<file path="config.mk">
export PLATFORM = asap7
export DESIGN_NAME = fetch_unit_flat
export DESIGN_NICKNAME = d
export VERILOG_FILES = /design/src/rtl/fetch_unit_if.sv /design/src/rtl/fetch_unit.sv /design/src/flat_wrapper.sv
export SDC_FILE = /design/constraint.sdc
export NUM_CORES = 1
export LEC_CHECK = 0
export BUFFER_PORTS_ARGS = -buffer_cell BUFx4_ASAP7_75t_R
export CAP_MARGIN = 10
export CORE_MARGIN = 1
export CORE_UTILIZATION = 50
export CORNER = TC
export CTS_BUF_LIST = BUFx8_ASAP7_75t_R
export DETAILED_ROUTE_END_ITERATION = 7
export GPL_TIMING_DRIVEN = 0
export PLACE_DENSITY = 0.83
export SLEW_MARGIN = 10
export SYNTH_ARGS = -nofsm -noshare
export SYNTH_HDL_FRONTEND = slang
export SYNTH_SLANG_ARGS = --single-unit
</file>
<file path="constraint.sdc">
# times in ps, capacitances in fF
create_clock -name clk -period 360 [get_ports clk]
set_input_delay 36 -clock clk [delete_from_list [all_inputs] [get_ports clk]]
set_output_delay 36 -clock clk [all_outputs]
set_load 5 [all_outputs]
</file>
<file path="src/rtl/fetch_unit_if.sv">
// fetch_unit_if -- instruction-memory request/response bus.
//   imem_req   : one-cycle request strobe (fetch unit -> memory)
//   imem_addr  : fetch address, valid with imem_req (fetch unit -> memory)
//   imem_ack   : one-cycle response strobe (memory -> fetch unit)
//   imem_rdata : instruction word, valid with imem_ack (memory -> fetch unit)
// master: fetch side. slave: memory side.
interface fetch_unit_if #(
    parameter int unsigned LEN = 32
);
    logic           imem_req;
    logic [LEN-1:0] imem_addr;
    logic           imem_ack;
    logic [LEN-1:0] imem_rdata;

    modport master (
        output imem_req,
        output imem_addr,
        input  imem_ack,
        input  imem_rdata
    );

    modport slave (
        input  imem_req,
        input  imem_addr,
        output imem_ack,
        output imem_rdata
    );
endinterface

</file>
<file path="src/rtl/fetch_unit.sv">
// fetch_unit -- single-outstanding-request instruction fetch stage.
// Issues one request per fetch, presents the returned word to IF/ID either
// combinationally on the ack cycle or from a hold buffer while stalled, and
// drops in-flight or buffered words on a redirect.
// Ports:
//   clk, reset          : clock, synchronous active-high reset
//   stall               : hazard stall (shared with IF/ID register)
//   redirect/redirect_pc: taken branch/jump and its target
//   imem                : instruction-memory bus (master side)
//   next_inced_pc       : PC+4 of presented instruction, 0 when none
//   next_instruction    : presented instruction, 0 when none
//   fetch_valid         : next_instruction holds a real fetched word
module fetch_unit #(
    parameter int unsigned    LEN      = 32,
    parameter logic [LEN-1:0] RESET_PC = '0
) (
    input  logic           clk,
    input  logic           reset,
    input  logic           stall,
    input  logic           redirect,
    input  logic [LEN-1:0] redirect_pc,
    fetch_unit_if.master   imem,
    output logic [LEN-1:0] next_inced_pc,
    output logic [LEN-1:0] next_instruction,
    output logic           fetch_valid
);

    typedef enum logic [1:0] {
        ST_IDLE,
        ST_WAIT,
        ST_HOLD,
        ST_DISCARD
    } state_t;

    state_t         state_q, state_d;
    logic [LEN-1:0] pc_q, pc_d;
    logic [LEN-1:0] buf_q, buf_d;
    logic [LEN-1:0] pc_inc;

    // Wraps modulo 2^LEN by construction.
    assign pc_inc = pc_q + LEN'(4);

    // State register
    always_ff @(posedge clk) begin
        if (reset) begin
            state_q <= ST_IDLE;
            pc_q    <= RESET_PC;
            buf_q   <= '0;
        end else begin
            state_q <= state_d;
            pc_q    <= pc_d;
            buf_q   <= buf_d;
        end
    end

    // Next-state logic
    always_comb begin
        state_d = state_q;
        pc_d    = pc_q;
        buf_d   = buf_q;
        unique case (state_q)
            ST_IDLE: begin
                // A stray ack here is ignored; only redirect matters.
                if (redirect) pc_d = redirect_pc;
                else          state_d = ST_WAIT;
            end
            ST_WAIT: begin
                if (redirect) begin
                    pc_d    = redirect_pc;
                    state_d = imem.imem_ack ? ST_IDLE : ST_DISCARD;
                end else if (imem.imem_ack) begin
                    if (stall) begin
                        buf_d   = imem.imem_rdata;
                        state_d = ST_HOLD;
                    end else begin
                        pc_d    = pc_inc;
                        state_d = ST_IDLE;
                    end
                end
            end
            ST_HOLD: begin
                // Redirect wins over stall and drops the buffered word.
                if (redirect) begin
                    pc_d    = redirect_pc;
                    state_d = ST_IDLE;
                end else if (!stall) begin
                    pc_d    = pc_inc;
                    state_d = ST_IDLE;
                end
            end
            ST_DISCARD: begin
                if (redirect)       pc_d    = redirect_pc;
                if (imem.imem_ack)  state_d = ST_IDLE;
            end
            default: state_d = ST_IDLE;
        endcase
    end

    // Output logic
    always_comb begin
        imem.imem_req    = 1'b0;
        imem.imem_addr   = pc_q;
        fetch_valid      = 1'b0;
        next_instruction = '0;
        next_inced_pc    = '0;
        if (!reset) begin
            unique case (state_q)
                ST_IDLE: imem.imem_req = !redirect;
                ST_WAIT: begin
                    // Ack passes straight through to IF/ID when nothing blocks it.
                    if (imem.imem_ack && !redirect && !stall) begin
                        fetch_valid      = 1'b1;
                        next_instruction = imem.imem_rdata;
                        next_inced_pc    = pc_inc;
                    end
                end
                ST_HOLD: begin
                    if (!redirect) begin
                        fetch_valid      = 1'b1;
                        next_instruction = buf_q;
                        next_inced_pc    = pc_inc;
                    end
                end
                default: ;
            endcase
        end
    end

endmodule

</file>
<file path="src/flat_wrapper.sv">
// flat-port wrapper written by rule: the top's interface ports become plain ports
module fetch_unit_flat 
#(
    parameter int unsigned    LEN      = 32,
    parameter logic [LEN-1:0] RESET_PC = '0
)
  (clk, reset, stall, redirect, redirect_pc, next_inced_pc, next_instruction, fetch_valid, imem_imem_req, imem_imem_addr, imem_imem_ack, imem_imem_rdata);
  fetch_unit_if #(.LEN(LEN)) imem_i ();
  input  logic clk;
  input  logic reset;
  input  logic stall;
  input  logic redirect;
  input  logic [LEN-1:0] redirect_pc;
  output logic [LEN-1:0] next_inced_pc;
  output logic [LEN-1:0] next_instruction;
  output logic fetch_valid;
  output wire logic [$bits(imem_i.imem_req)-1:0] imem_imem_req;
  output wire logic [$bits(imem_i.imem_addr)-1:0] imem_imem_addr;
  input wire logic [$bits(imem_i.imem_ack)-1:0] imem_imem_ack;
  input wire logic [$bits(imem_i.imem_rdata)-1:0] imem_imem_rdata;
  assign imem_imem_req = imem_i.imem_req;
  assign imem_imem_addr = imem_i.imem_addr;
  assign imem_i.imem_ack = imem_imem_ack;
  assign imem_i.imem_rdata = imem_imem_rdata;
  fetch_unit #(.LEN(LEN), .RESET_PC(RESET_PC)) u_core (.clk(clk), .reset(reset), .stall(stall), .redirect(redirect), .redirect_pc(redirect_pc), .imem(imem_i), .next_inced_pc(next_inced_pc), .next_instruction(next_instruction), .fetch_valid(fetch_valid));
endmodule
</file>
==> run summary, run 1 <==
After technology mapping, the gate count stands at 576. The number of vias per cell is approximately 7.3. The share of synthesized area occupied by flip-flops and latches is 28.49%. The HPWL reported at the end of detailed placement came out at between 1000 and 1500 um. TritonCTS built the clock tree. The worst hold margin came out at 16.88 ps.

The floorplan step set the die width to about 14 um. In the synthesized netlist the dominant register cell turns out to be DFFHQNx1_ASAP7_75t_R. The required time of the critical path is approximately 320 ps. Global routing used 12.78% of the available tracks across all layers. The largest fanout on the critical path is 6. After detailed routing, the M3 layer carries around 960 um of wire. Dividing total power by cell area gives a power density of approximately 6200 nW/um2. The global-route wire length before repair is about 3000 um.

The count of unique library cells instantiated by Yosys is 35. The number of standard-cell rows in the floorplan came out at 42. The initial cell density of the core is approximately half. The area of all placed cells without fillers is 95.56 um2. Entering global routing, the biggest net connects 13 pins.

The library cell used as clock root buffer is BUFx8_ASAP7_75t_R. For this run, the number of Yosys warnings is 1. The number of storage elements in the synthesis netlist is 66. Setup repair after global routing could not meet its margin everywhere. The height of the chip is ~14 um. The depth of the most critical reg-to-reg path is 9. The worst-path cell with the longest stage delay is DFFHQNx1_ASAP7_75t_R. The M4 layer wire length in the routed design is 276 um. The leakage power of the design came out at approximately 110 nW. The setup slack of the most critical reg-to-reg path is about 32 ps. The count of input and output buffers is between 150 and 200. The launch point of the critical path is u_core.imem.imem_addr[4]. The number of antenna cells inserted is 0. The worst register-to-register path begins at u_core.state_q[1]. The number of slew-limit violations in the final report is 0.

Counting every net in the synthesized netlist gives roughly 650. The number of iterations in the first detailed-routing pass is 4. The post-place instance area is 86.85 um2. The topmost layer with routed signal wires is M6. The total number of nets in the final design came out at between 800 and 900.

The normalized max-slew margin is just under 80%. The I/O pin total is between 150 and 200. The max capacitance violation total came out at 0. The total wirelength of the detailed-routed design is slightly above 2000 um. The checks that failed: setup timing. The worst setup slack after layout came out at -24.87 ps. The number of sinks on the clock net came out at 66. The level count of the clock H-tree is 3. The nature of the critical path endpoint is an output pin. For this block, wires on M2 add up to 672 um.

Following the worst setup path forward leads to its endpoint at next_inced_pc[20]. The critical path goes through OR4x1 -> BUFx6f -> OR3x2 -> OR4x1 -> NAND2x1 -> AND3x1 -> BUFx6f. The largest clock skew in the final design is 3.893 ps. The actual transition at the worst max-transition pin is 65.78 ps. The path class of the tightest hold or removal check is primary input to flip-flop. The total CTS buffers is 9.

The total vias in the final route came out at 6510. The final routed wire length divided by cell count came out at 2.271 um. The number of DRC markers in iteration 0 came out at 71.

The full die area is between 150 and 200 um2. The worst setup path is launched from a flip-flop. The share of layout cells above drive strength 1 came out at between 50% and 60%. From synthesis to final layout, the design area changed by 41.43%. The endpoint identified for the worst register-to-register timing path is u_core.imem.imem_addr[10]. The worst-case clock buffer depth came out at 2.

In the layout the commonest cells are BUFx4_ASAP7_75t_R (143), INVx1_ASAP7_75t_R (71), DFFHQNx1_ASAP7_75t_R (64). IR analysis of the VDD net gives a maximum drop of roughly 2.9 mV. For this run, asynchronously set or reset flops after synthesis account for 0%. The maximum clock frequency is 2598 MHz. The final global-route overflow total is 0. The via count of the first global-routing pass came out at roughly 6000. The final number of hold-violating endpoints came out at 0. The final weighted congestion in routability-driven placement is 0.5890. The delay of the slowest critical-path stage came out at 65 ps. The mean instance size in the synthesized netlist came out at between 0.1 and 0.15 um2. The clock-pin slew on the worst setup and hold paths is 17 ps. The flow ran to the end, but the final reports show violations. At the worst endpoint, the arrival time is 349 ps. The post-detailed-route count of antenna-violating nets came out at 0. For this run, design rule violations remaining after detail routing come to 0.

In this run the standard cell core region covers about 130 um2. The post-synthesis cell area came out at 67.56 um2. The portion of the clock cycle consumed by the worst path in the final layout is 106.9%.

At the later pin of the worst-skew pair, clock insertion delay measures about 55 ps. Setup violations remaining at the end of the flow were counted as 18. The critical path is of the flip-flop to output pin type.

The minimum clock period after layout came out at slightly below 400 ps. The library cell used most frequently in the layout, excluding fill and tap cells, is BUFx4_ASAP7_75t_R.
==> sequential cells by signal, indices dropped and copies added (netlist names) <==
signal,flops
u_core.imem.imem_addr,32
u_core.buf_q,32
u_core.state_q,2
==> worst max-delay path: cells and delay by family (launching register included) <==
kind | cells | cell delay (ps)
DFF | 1 | 65
and+or+nand+nor | 5 | 184
buffers and inverters | 2 | 45
==> cells in the mapped netlist, types with 2 or more instances <==
| cell type | count | area (um2) |
|---|---|---|
| OA211x2_ASAP7_75t_R | 44 | 5.132 |
| OR3x1_ASAP7_75t_R | 25 | 2.187 |
| INVx1_ASAP7_75t_R | 74 | 3.237 |
| AO32x1_ASAP7_75t_R | 4 | 0.4666 |
| XNOR2x2_ASAP7_75t_R | 9 | 1.443 |
| OR5x1_ASAP7_75t_R | 5 | 0.5832 |
| BUFx2_ASAP7_75t_R | 41 | 2.989 |
| AND4x1_ASAP7_75t_R | 5 | 0.5103 |
| AND3x1_ASAP7_75t_R | 23 | 2.012 |
| OR2x2_ASAP7_75t_R | 8 | 0.6998 |
| BUFx3_ASAP7_75t_R | 4 | 0.3499 |
| AO21x1_ASAP7_75t_R | 34 | 2.974 |
| BUFx6f_ASAP7_75t_R | 2 | 0.2916 |
| NOR3x1_ASAP7_75t_R | 3 | 0.4811 |
| AOI21x1_ASAP7_75t_R | 11 | 1.283 |
| OA31x2_ASAP7_75t_R | 2 | 0.4374 |
| NAND2x1_ASAP7_75t_R | 57 | 4.986 |
| OA22x2_ASAP7_75t_R | 32 | 4.666 |
| NOR2x1_ASAP7_75t_R | 44 | 3.849 |
| AOI211x1_ASAP7_75t_R | 9 | 1.575 |
| OA21x2_ASAP7_75t_R | 12 | 1.225 |
| AO22x1_ASAP7_75t_R | 4 | 0.5249 |
| AND2x2_ASAP7_75t_R | 20 | 1.750 |
| DFFHQNx1_ASAP7_75t_R | 66 | 19.25 |
| OR4x1_ASAP7_75t_R | 22 | 2.245 |
| AOI221x1_ASAP7_75t_R | 3 | 0.6124 |
| OAI21x1_ASAP7_75t_R | 5 | 0.5832 |
==> what timing repair did <==
item                       in CTS  in global routing
gates resized for setup        57                 22
pin swaps                      28                 30
setup endpoints to repair      60                 26
setup buffers                  35                 19
hold buffers                    0                  0
==> power by group <==
part | total (mW) | internal, mW | switching, mW
sequential | 0.244 | 0.232 | 0.0125
combinational | 0.153 | 0.0746 | 0.0780
clock | 0.191 | 0.102 | 0.0893
==> worst min-delay path by stage <==
stage / cells after the start / slack (ps) / from / endpoint
floorplan: 2 / 50 / redirect_pc[25] / u_core.imem.imem_addr[25]
global route: 2 / 20 / imem_imem_rdata[4] / u_core.buf_q[4]
global placement: 1 / 70 / u_core.imem.imem_addr[14] / u_core.imem.imem_addr[14]
detailed placement: 1 / 70 / u_core.imem.imem_addr[14] / u_core.imem.imem_addr[14]
CTS: 3 / 19 / redirect_pc[25] / u_core.imem.imem_addr[25]
finish: 3 / 17 / redirect_pc[25] / u_core.imem.imem_addr[25]
==> metal layers <==
metal | up-vias | track usage (%)
M3 | 559 | 26.14
M7 | - | 0
M5 | 2 | 4.890
M1 | 2452 | -
M4 | 114 | 4.636
M6 | 0 | 0
M2 | 3383 | 26.66
==> layout make-up <==
cell class / instances / area [um2]
tap: 84 / 2.449
multi-input combinational: 388 / 41.96
clock buffer: 10 / 1.750
inverter: 74 / 3.295
buffer: 44 / 3.601
timing repair buffer: 218 / 22.73
fill: 621 / 35.49
clock inverter: 6 / 0.4957
sequential: 66 / 19.27
==> stage by stage <==
step | worst slack, ps | utilization (%) | TNS, ps | instances | power, mW
detailed placement | -20.90 | 66.28 | -271.4 | 825 | 0.3931
global placement | -19.50 | 66.28 | -248.5 | 825 | 0.3915
CTS | -27.13 | 71.63 | -217.2 | 875 | 0.5874
finish | -24.87 | 72.92 | -205.8 | 890 | 0.5883
floorplan | 27.03 | - | 0 | 576 | 0.3417
global route | -31.09 | 72.92 | -333.5 | 890 | 0.6014
==> cell families (layout without fill, tap and decap cells) <==
kind of cell / count (synthesis) / after routing / synth area share [%]
buffers and inverters: 122 / 352 / 10.34
AO/OA/AOI/OAI: 162 / 162 / 29.39
XOR/XNOR: 11 / 11 / 2.633
flip-flops: 66 / 66 / 28.49
AND/OR/NAND/NOR: 215 / 215 / 29.15
Power figures use the tool's default switching activity.
==> inputs of run 2 (changes only) <==
--- a/config.mk
+++ b/config.mk
@@ -8,12 +8,12 @@
 export BUFFER_PORTS_ARGS = -buffer_cell BUFx4_ASAP7_75t_R
 export CAP_MARGIN = 10
 export CORE_MARGIN = 1
-export CORE_UTILIZATION = 50
+export CORE_UTILIZATION = 46
 export CORNER = TC
 export CTS_BUF_LIST = BUFx8_ASAP7_75t_R
 export DETAILED_ROUTE_END_ITERATION = 7
 export GPL_TIMING_DRIVEN = 0
-export PLACE_DENSITY = 0.83
+export PLACE_DENSITY = 0.78
 export SLEW_MARGIN = 10
 export SYNTH_ARGS = -nofsm -noshare
 export SYNTH_HDL_FRONTEND = slang
==> run summary, run 2 (same netlist as run 1, synthesis figures left out) <==
The run finished, with violations left. The final reports fail on setup timing. The endpoint arrival time on the critical path came out at about 350 ps. After clock tree synthesis, the flow added hold-fix buffers numbering 0. From left edge to right edge, the die measures roughly 14 um. The worst setup slack after layout is -25.83 ps. Across every metal layer, demand over resource in global routing totals 11.97%.

For this block, the initial DRC count from the detailed router was around 150. The endpoint of the worst register-to-register path is u_core.imem.imem_addr[10]. The count of input and output buffers came out at approximately 170. The clock insertion delay at the later pin of the skew report is ~54 ps. The worst slack after detailed placement is -20.09 ps.

The placed instance count is about 830. The core area came out at 143.1 um2. The beginning of the worst hold path is redirect_pc[25]. The remaining routing DRC violations is 0. The required time of the critical path is roughly 320 ps.

The final global-route overflow total is 0. The library cell used most frequently in the layout, excluding fill and tap cells, is BUFx4_ASAP7_75t_R. The post-detailed-route count of antenna-violating nets is 0. The layout has around 760 filler cells. The share of layout cells above drive strength 1 came out at a little over half. The number of antenna cells inserted is 0.

The largest clock skew in the final design is around 3.2 ps. The number of vias per cell is about 7.3. The peak supply drop is approximately 2.2 mV. The normalized max-slew margin came out at between 70% and 80%.

The number of standard-cell rows in the floorplan came out at 44. The leakage power of the design is roughly 110 nW. Pin placement for this block handled about 170 I/O pins. The final routed wire length divided by cell count came out at ~2.3 um. The depth of the most critical reg-to-reg path came out at 9. For the finished layout, the period the worst path requires is roughly 390 ps. For this configuration, the core starts out at a cell density of a little under half. The global-route wire length before repair came out at around 3000 um. The first detailed-routing pass took 4 iterations. Setup repair after global routing could not meet its margin everywhere.

The final weighted congestion in routability-driven placement came out at slightly below 0.6. The number of slew-limit violations in the final report is 0. The worst hold path belongs to the class primary input to flip-flop. The post-place instance area came out at approximately 87 um2. Clock tree synthesis found a total of 66 sinks.

The total vias in the final route came out at about 6500. For this run, the post-layout net count is 869. The area of all placed cells without fillers is approximately 95 um2.

The HPWL reported at the end of detailed placement came out at about 1500 um. After layout, the design draws a total of 0.5792 mW. The growth of design area from synthesis to finish is 41.30%.

The clock-pin slew on the worst setup and hold paths is about 16 ps. The worst-case clock buffer depth came out at 2. The height of the chip is around 14 um. STA classifies the critical path startpoint as a flip-flop. The nature of the critical path endpoint is an output pin. The wire length the detailed router placed on M2 is around 680 um. Clock tree synthesis inserted a total of 9 buffers. The total wirelength of the detailed-routed design is 2018 um.

The max capacitance violation total is 0. The maximum number of pins on one net before global-route repair is 13. The final critical path takes up 107.2% of the cycle. Setup violations remaining at the end of the flow were counted as 16. The library cell used as clock root buffer is BUFx8_ASAP7_75t_R. TritonCTS built the clock tree. The maximum clock frequency is 2592 MHz.

The type of the worst setup path is flip-flop to output pin. The actual transition at the worst max-transition pin came out at approximately 64 ps. The setup slack of the most critical reg-to-reg path is approximately 32 ps.

The areal power density over the cells is approximately 6000 nW/um2. Along the worst path, the maximum fanout reaches 4. The filler-free cell count of the finished design came out at a little under 900. Along the worst hold path, the cell count comes to 3. The full die area came out at ~200 um2.

The level count of the clock H-tree came out at 3. The library cells used most frequently in the layout, excluding fill and tap cells, are BUFx4_ASAP7_75t_R (144), INVx1_ASAP7_75t_R (71), DFFHQNx1_ASAP7_75t_R (64). The via count of the first global-routing pass is ~6200. The M4 layer wire length in the routed design came out at about 280 um.

The startpoint identified for the worst register-to-register timing path is u_core.state_q[1]. The M3 routed wirelength is 962 um. For hold timing, the worst endpoint is u_core.imem.imem_addr[25]. The final number of hold-violating endpoints is 0. The topmost layer with routed signal wires is M5.
## run 2: changes by cell type in the layout (fill, tap and decap cells not counted), sizes merged
cell / delta
BUF: -2
INV: +1
## run 2: final cells by class
class | count | area [um2] | area share, %
clock buffers | 9 | 1.575 | 1.649
well taps | 88 | 2.566 | 2.688
multi-input cells | 388 | 41.90 | 43.89
flip-flops and latches | 66 | 19.27 | 20.19
clock inverters | 7 | 0.5395 | 0.5651
inverters | 74 | 3.310 | 3.467
plain buffers | 42 | 3.383 | 3.543
repair buffers | 219 | 22.92 | 24.01
## run 2: timing repair
action	in CTS	in global routing
endpoints found under the setup margin	61	39
gates resized for setup	51	30
pin swaps	28	28
setup buffers	38	17
## run 2: per-layer routing
| layer | vias to the layer above | track usage, % |
|---|---|---|
| M1 | 2450 | - |
| M2 | 3356 | 25.09 |
| M3 | 600 | 24.61 |
| M4 | 102 | 4.694 |
| M5 | 0 | 3.780 |
| M6 | 0 | 0 |
| M7 | - | 0 |
## run 2: power breakdown
group	switching, mW	total (mW)	leakage, nW	internal (mW)
combinational	0.0763	0.151	88.3	0.0743
clock	0.0907	0.183	2.74	0.0926
sequential	0.0132	0.245	14.8	0.232
## run 2: worst max path at each step
stage	from	to	depth (start not counted)
global placement	u_core.state_q[1]	next_inced_pc[30]	8
finish	u_core.imem.imem_addr[3]	next_inced_pc[27]	8
detailed placement	u_core.state_q[1]	next_inced_pc[30]	8
global route	u_core.imem.imem_addr[3]	next_inced_pc[27]	8
floorplan	u_core.state_q[1]	next_inced_pc[10]	7
CTS	u_core.imem.imem_addr[2]	next_inced_pc[22]	8
## run 2: through the flow
stage	setup TNS, ps	util, %	hold WS, ps
floorplan	0	-	49.64
global placement	-281.8	60.79	70.10
detailed placement	-247.2	60.79	70.99
CTS	-249.8	65.56	17.07
global route	-379.9	66.73	17.39
finish	-234.9	66.73	18.20
## run 2: worst max-delay path, cell delays in order, from the launching register on
cell	delay (ps)
DFFHQNx1_ASAP7_75t_R	64
OR4x1_ASAP7_75t_R	49
BUFx3_ASAP7_75t_R	23
OR4x1_ASAP7_75t_R	45
BUFx6f_ASAP7_75t_R	25
OA21x2_ASAP7_75t_R	25
OR3x1_ASAP7_75t_R	30
INVx1_ASAP7_75t_R	13
BUFx6f_ASAP7_75t_R	20
==> inputs of run 3 (changes only) <==
--- a/config.mk
+++ b/config.mk
@@ -8,12 +8,12 @@
 export BUFFER_PORTS_ARGS = -buffer_cell BUFx4_ASAP7_75t_R
 export CAP_MARGIN = 10
 export CORE_MARGIN = 1
-export CORE_UTILIZATION = 46
+export CORE_UTILIZATION = 31
 export CORNER = TC
 export CTS_BUF_LIST = BUFx8_ASAP7_75t_R
 export DETAILED_ROUTE_END_ITERATION = 7
 export GPL_TIMING_DRIVEN = 0
-export PLACE_DENSITY = 0.78
+export PLACE_DENSITY = 0.58
 export SLEW_MARGIN = 10
 export SYNTH_ARGS = -nofsm -noshare
 export SYNTH_HDL_FRONTEND = slang
==> run summary, run 3 (same netlist as run 1, synthesis figures left out) <==
Clock-pin slew was measured on the worst setup and hold paths at between 15 and 20 ps. The smallest clock period supported by the final layout is computed as 390.5 ps. For the worst setup path, the data arrival time is ~350 ps.

The core region is between 200 and 250 um2. By instance count, the cell type seen most on the critical path is BUFx6f_ASAP7_75t_R. The buffers plus inverters on the worst setup path is 4.

The worst-case clock buffer depth is 2. CTS placed an instance of BUFx8_ASAP7_75t_R at the clock tree root. The horizontal die dimension is between 15 and 20 um.

The worst setup slack after layout came out at -30.53 ps. Cells fill 45.02% of the core in the end. After layout, the worst path uses 108.5% of the clock period. The full die area came out at between 200 and 300 um2.

TritonCTS built the clock tree. The library cell used most frequently in the layout, excluding fill and tap cells, is BUFx4_ASAP7_75t_R. The largest clock skew in the final design is 2.913 ps. The count of input and output buffers is between 150 and 200. The delay of the slowest critical-path stage came out at just under 50 ps. The areal power density over the cells came out at just over 6000 nW/um2. The leakage power of the design is 106.8 nW. The growth of design area from synthesis to finish came out at 42.68%. The design draws about 0.6 mW. The global-route wire length before repair is 3274 um.

The area of all placed cells without fillers came out at ~96 um2. The normalized max-slew margin is between 70% and 80%. The height of the chip is between 15 and 20 um.

After detailed routing, the number of remaining DRC violations is 0. The worst hold path depth is 3. The maximum clock frequency is between 2000 and 3000 MHz. The final number of hold-violating endpoints is 0. The number of antenna cells inserted is 0.

At the worst endpoint, the required time is about 320 ps. The level count of the clock H-tree came out at 3. The routed design has ~2100 um of wire. The final-layout fill cell count came out at between 1000 and 1500. The via count of the first global-routing pass is between 6000 and 7000.

The post-detailed-route count of antenna-violating nets is 0. The worst slack after detailed placement came out at -26.85 ps. The global routing usage summed across all routing layers came out at a little under a tenth. The worst hold-check path type is primary input to flip-flop. The destination of the worst hold path is u_core.imem.imem_addr[25]. The worst-path cell with the longest stage delay is DFFHQNx1_ASAP7_75t_R.

Summing all placed instances gives a cell area of 87.55 um2. Setup repair after global routing could not meet its margin everywhere. The share of layout cells above drive strength 1 came out at 51.94%. The largest fanout on the critical path is 6. The total of hold buffers inserted after clock tree synthesis is 0.

The worst setup path is captured at an output pin. The cell type group with the largest total delay on the critical path is simple AND/OR/NAND/NOR gates. The number of DRC markers in iteration 0 is 130. The HPWL reported at the end of detailed placement is 1586 um. Entering global routing, the biggest net connects 12 pins. The number of standard-cell rows in the floorplan is 54.

The critical path goes through BUFx3 -> OR4x1 -> BUFx6f -> OR3x2 -> BUFx6f -> NOR2x2 -> OR2x2 -> AND3x1 -> BUFx6f. The pre-antenna-repair detailed-routing pass consisted of 4 iterations. The startpoint identified for the worst register-to-register timing path is u_core.imem.imem_addr[3]. The number of slew-limit violations in the final report came out at 0. The initial cell density of the core is 31.55%. By startpoint and endpoint, the worst setup path is classified as flip-flop to output pin.

The max capacitance violation total came out at 0. The number of sinks on the clock net is 66. The beginning of the worst hold path is redirect_pc[25]. The worst hold margin came out at approximately 18 ps.

The setup slack of the most critical reg-to-reg path is slightly below 40 ps. The peak supply drop came out at 1.660 mV. The library cells used most frequently in the layout, excluding fill and tap cells, are BUFx4_ASAP7_75t_R (141), INVx1_ASAP7_75t_R (71), DFFHQNx1_ASAP7_75t_R (64).

For the pin with the worst max-slew slack, the measured transition is 69.94 ps. The depth of the most critical reg-to-reg path is 10. STA classifies the critical path startpoint as a flip-flop. In this run the critical register-to-register path is captured at u_core.imem.imem_addr[31]. The checks that failed: setup timing. The number of vias per cell came out at between 6 and 7. The final weighted congestion in routability-driven placement is around 0.58. The final routed wire length divided by cell count came out at between 2 and 2.5 um. The total number of nets in the final design is ~860. The run finished, with violations left.

The total vias in the final route is approximately 6300. After global routing the overflow that remains totals 0. The final number of setup-violating endpoints is 19. The I/O pin total came out at around 170. The clock insertion delay at the later pin of the skew report is between 50 and 60 ps. The total CTS buffers is 9.
## run 3: changes by cell type in the layout (fill, tap and decap cells not counted), sizes merged
cell and delta:
BUF -3, INV -3
## run 3: what timing repair did
action | 4_1_cts | 5_1_grt
setup buffers | 42 | 4
pin swaps | 36 | 20
gates resized for setup | 85 | 12
setup endpoints to repair | 63 | 50
## run 3: through the flow
| stage | TNS [ps] | std cells |
|---|---|---|
| finish | -280.3 | 907 |
| global route | -441.0 | 907 |
| CTS | -269.5 | 906 |
| detailed placement | -385.0 | 849 |
| global placement | -377.4 | 849 |
| floorplan | 0 | 576 |
## run 3: worst max-delay path by stage
| stage | start | to | slack [ps] | depth (start not counted) |
|---|---|---|---|---|
| 3_5_place_dp | u_core.state_q[1] | next_inced_pc[28] | -27 | 8 |
| 4_1_cts | u_core.imem.imem_addr[3] | next_inced_pc[22] | -28 | 8 |
| 3_3_place_gp | u_core.state_q[1] | next_inced_pc[30] | -29 | 8 |
| 5_1_grt | u_core.imem.imem_addr[3] | next_inced_pc[20] | -37 | 8 |
| 2_1_floorplan | u_core.state_q[1] | next_inced_pc[10] | 27 | 7 |
| 6_report | u_core.imem.imem_addr[3] | next_inced_pc[30] | -31 | 9 |
## run 3: power by group
part / internal, mW / switching (mW) / total (mW)
Combinational: 0.0744 / 0.0773 / 0.152
Clock: 0.116 / 0.0861 / 0.202
Sequential: 0.232 / 0.0128 / 0.245
Total: 0.423 / 0.176 / 0.599
## run 3: layer usage
metal	GRT usage, %	routed length, um	up-vias
M7	0	0	-
M6	0	0	0
M5	2.723	78	0
M4	3.115	234	90
M3	18.29	1022	460
M2	20.20	811	3342
M1	-	-	2438
## run 3: area by class of cell
cell class,instances,area [um2],share of cell area (%)
Sequential cell,66,19.27,19.99
Inverter,74,3.295,3.418
Clock buffer,12,2.100,2.178
Timing Repair Buffer,210,22.41,23.25
Tap cell,108,3.149,3.267
Multi-Input combinational cell,388,42.17,43.74
Buffer,45,3.718,3.857
Clock inverter,4,0.2916,0.3025
## run 3: worst register-to-register path, delay by kind of cell (launching register included)
| kind | cells | stage delay (ps) |
|---|---|---|
| flops | 1 | 49 |
| buf+inv | 5 | 111 |
| simple gates | 5 | 149 |
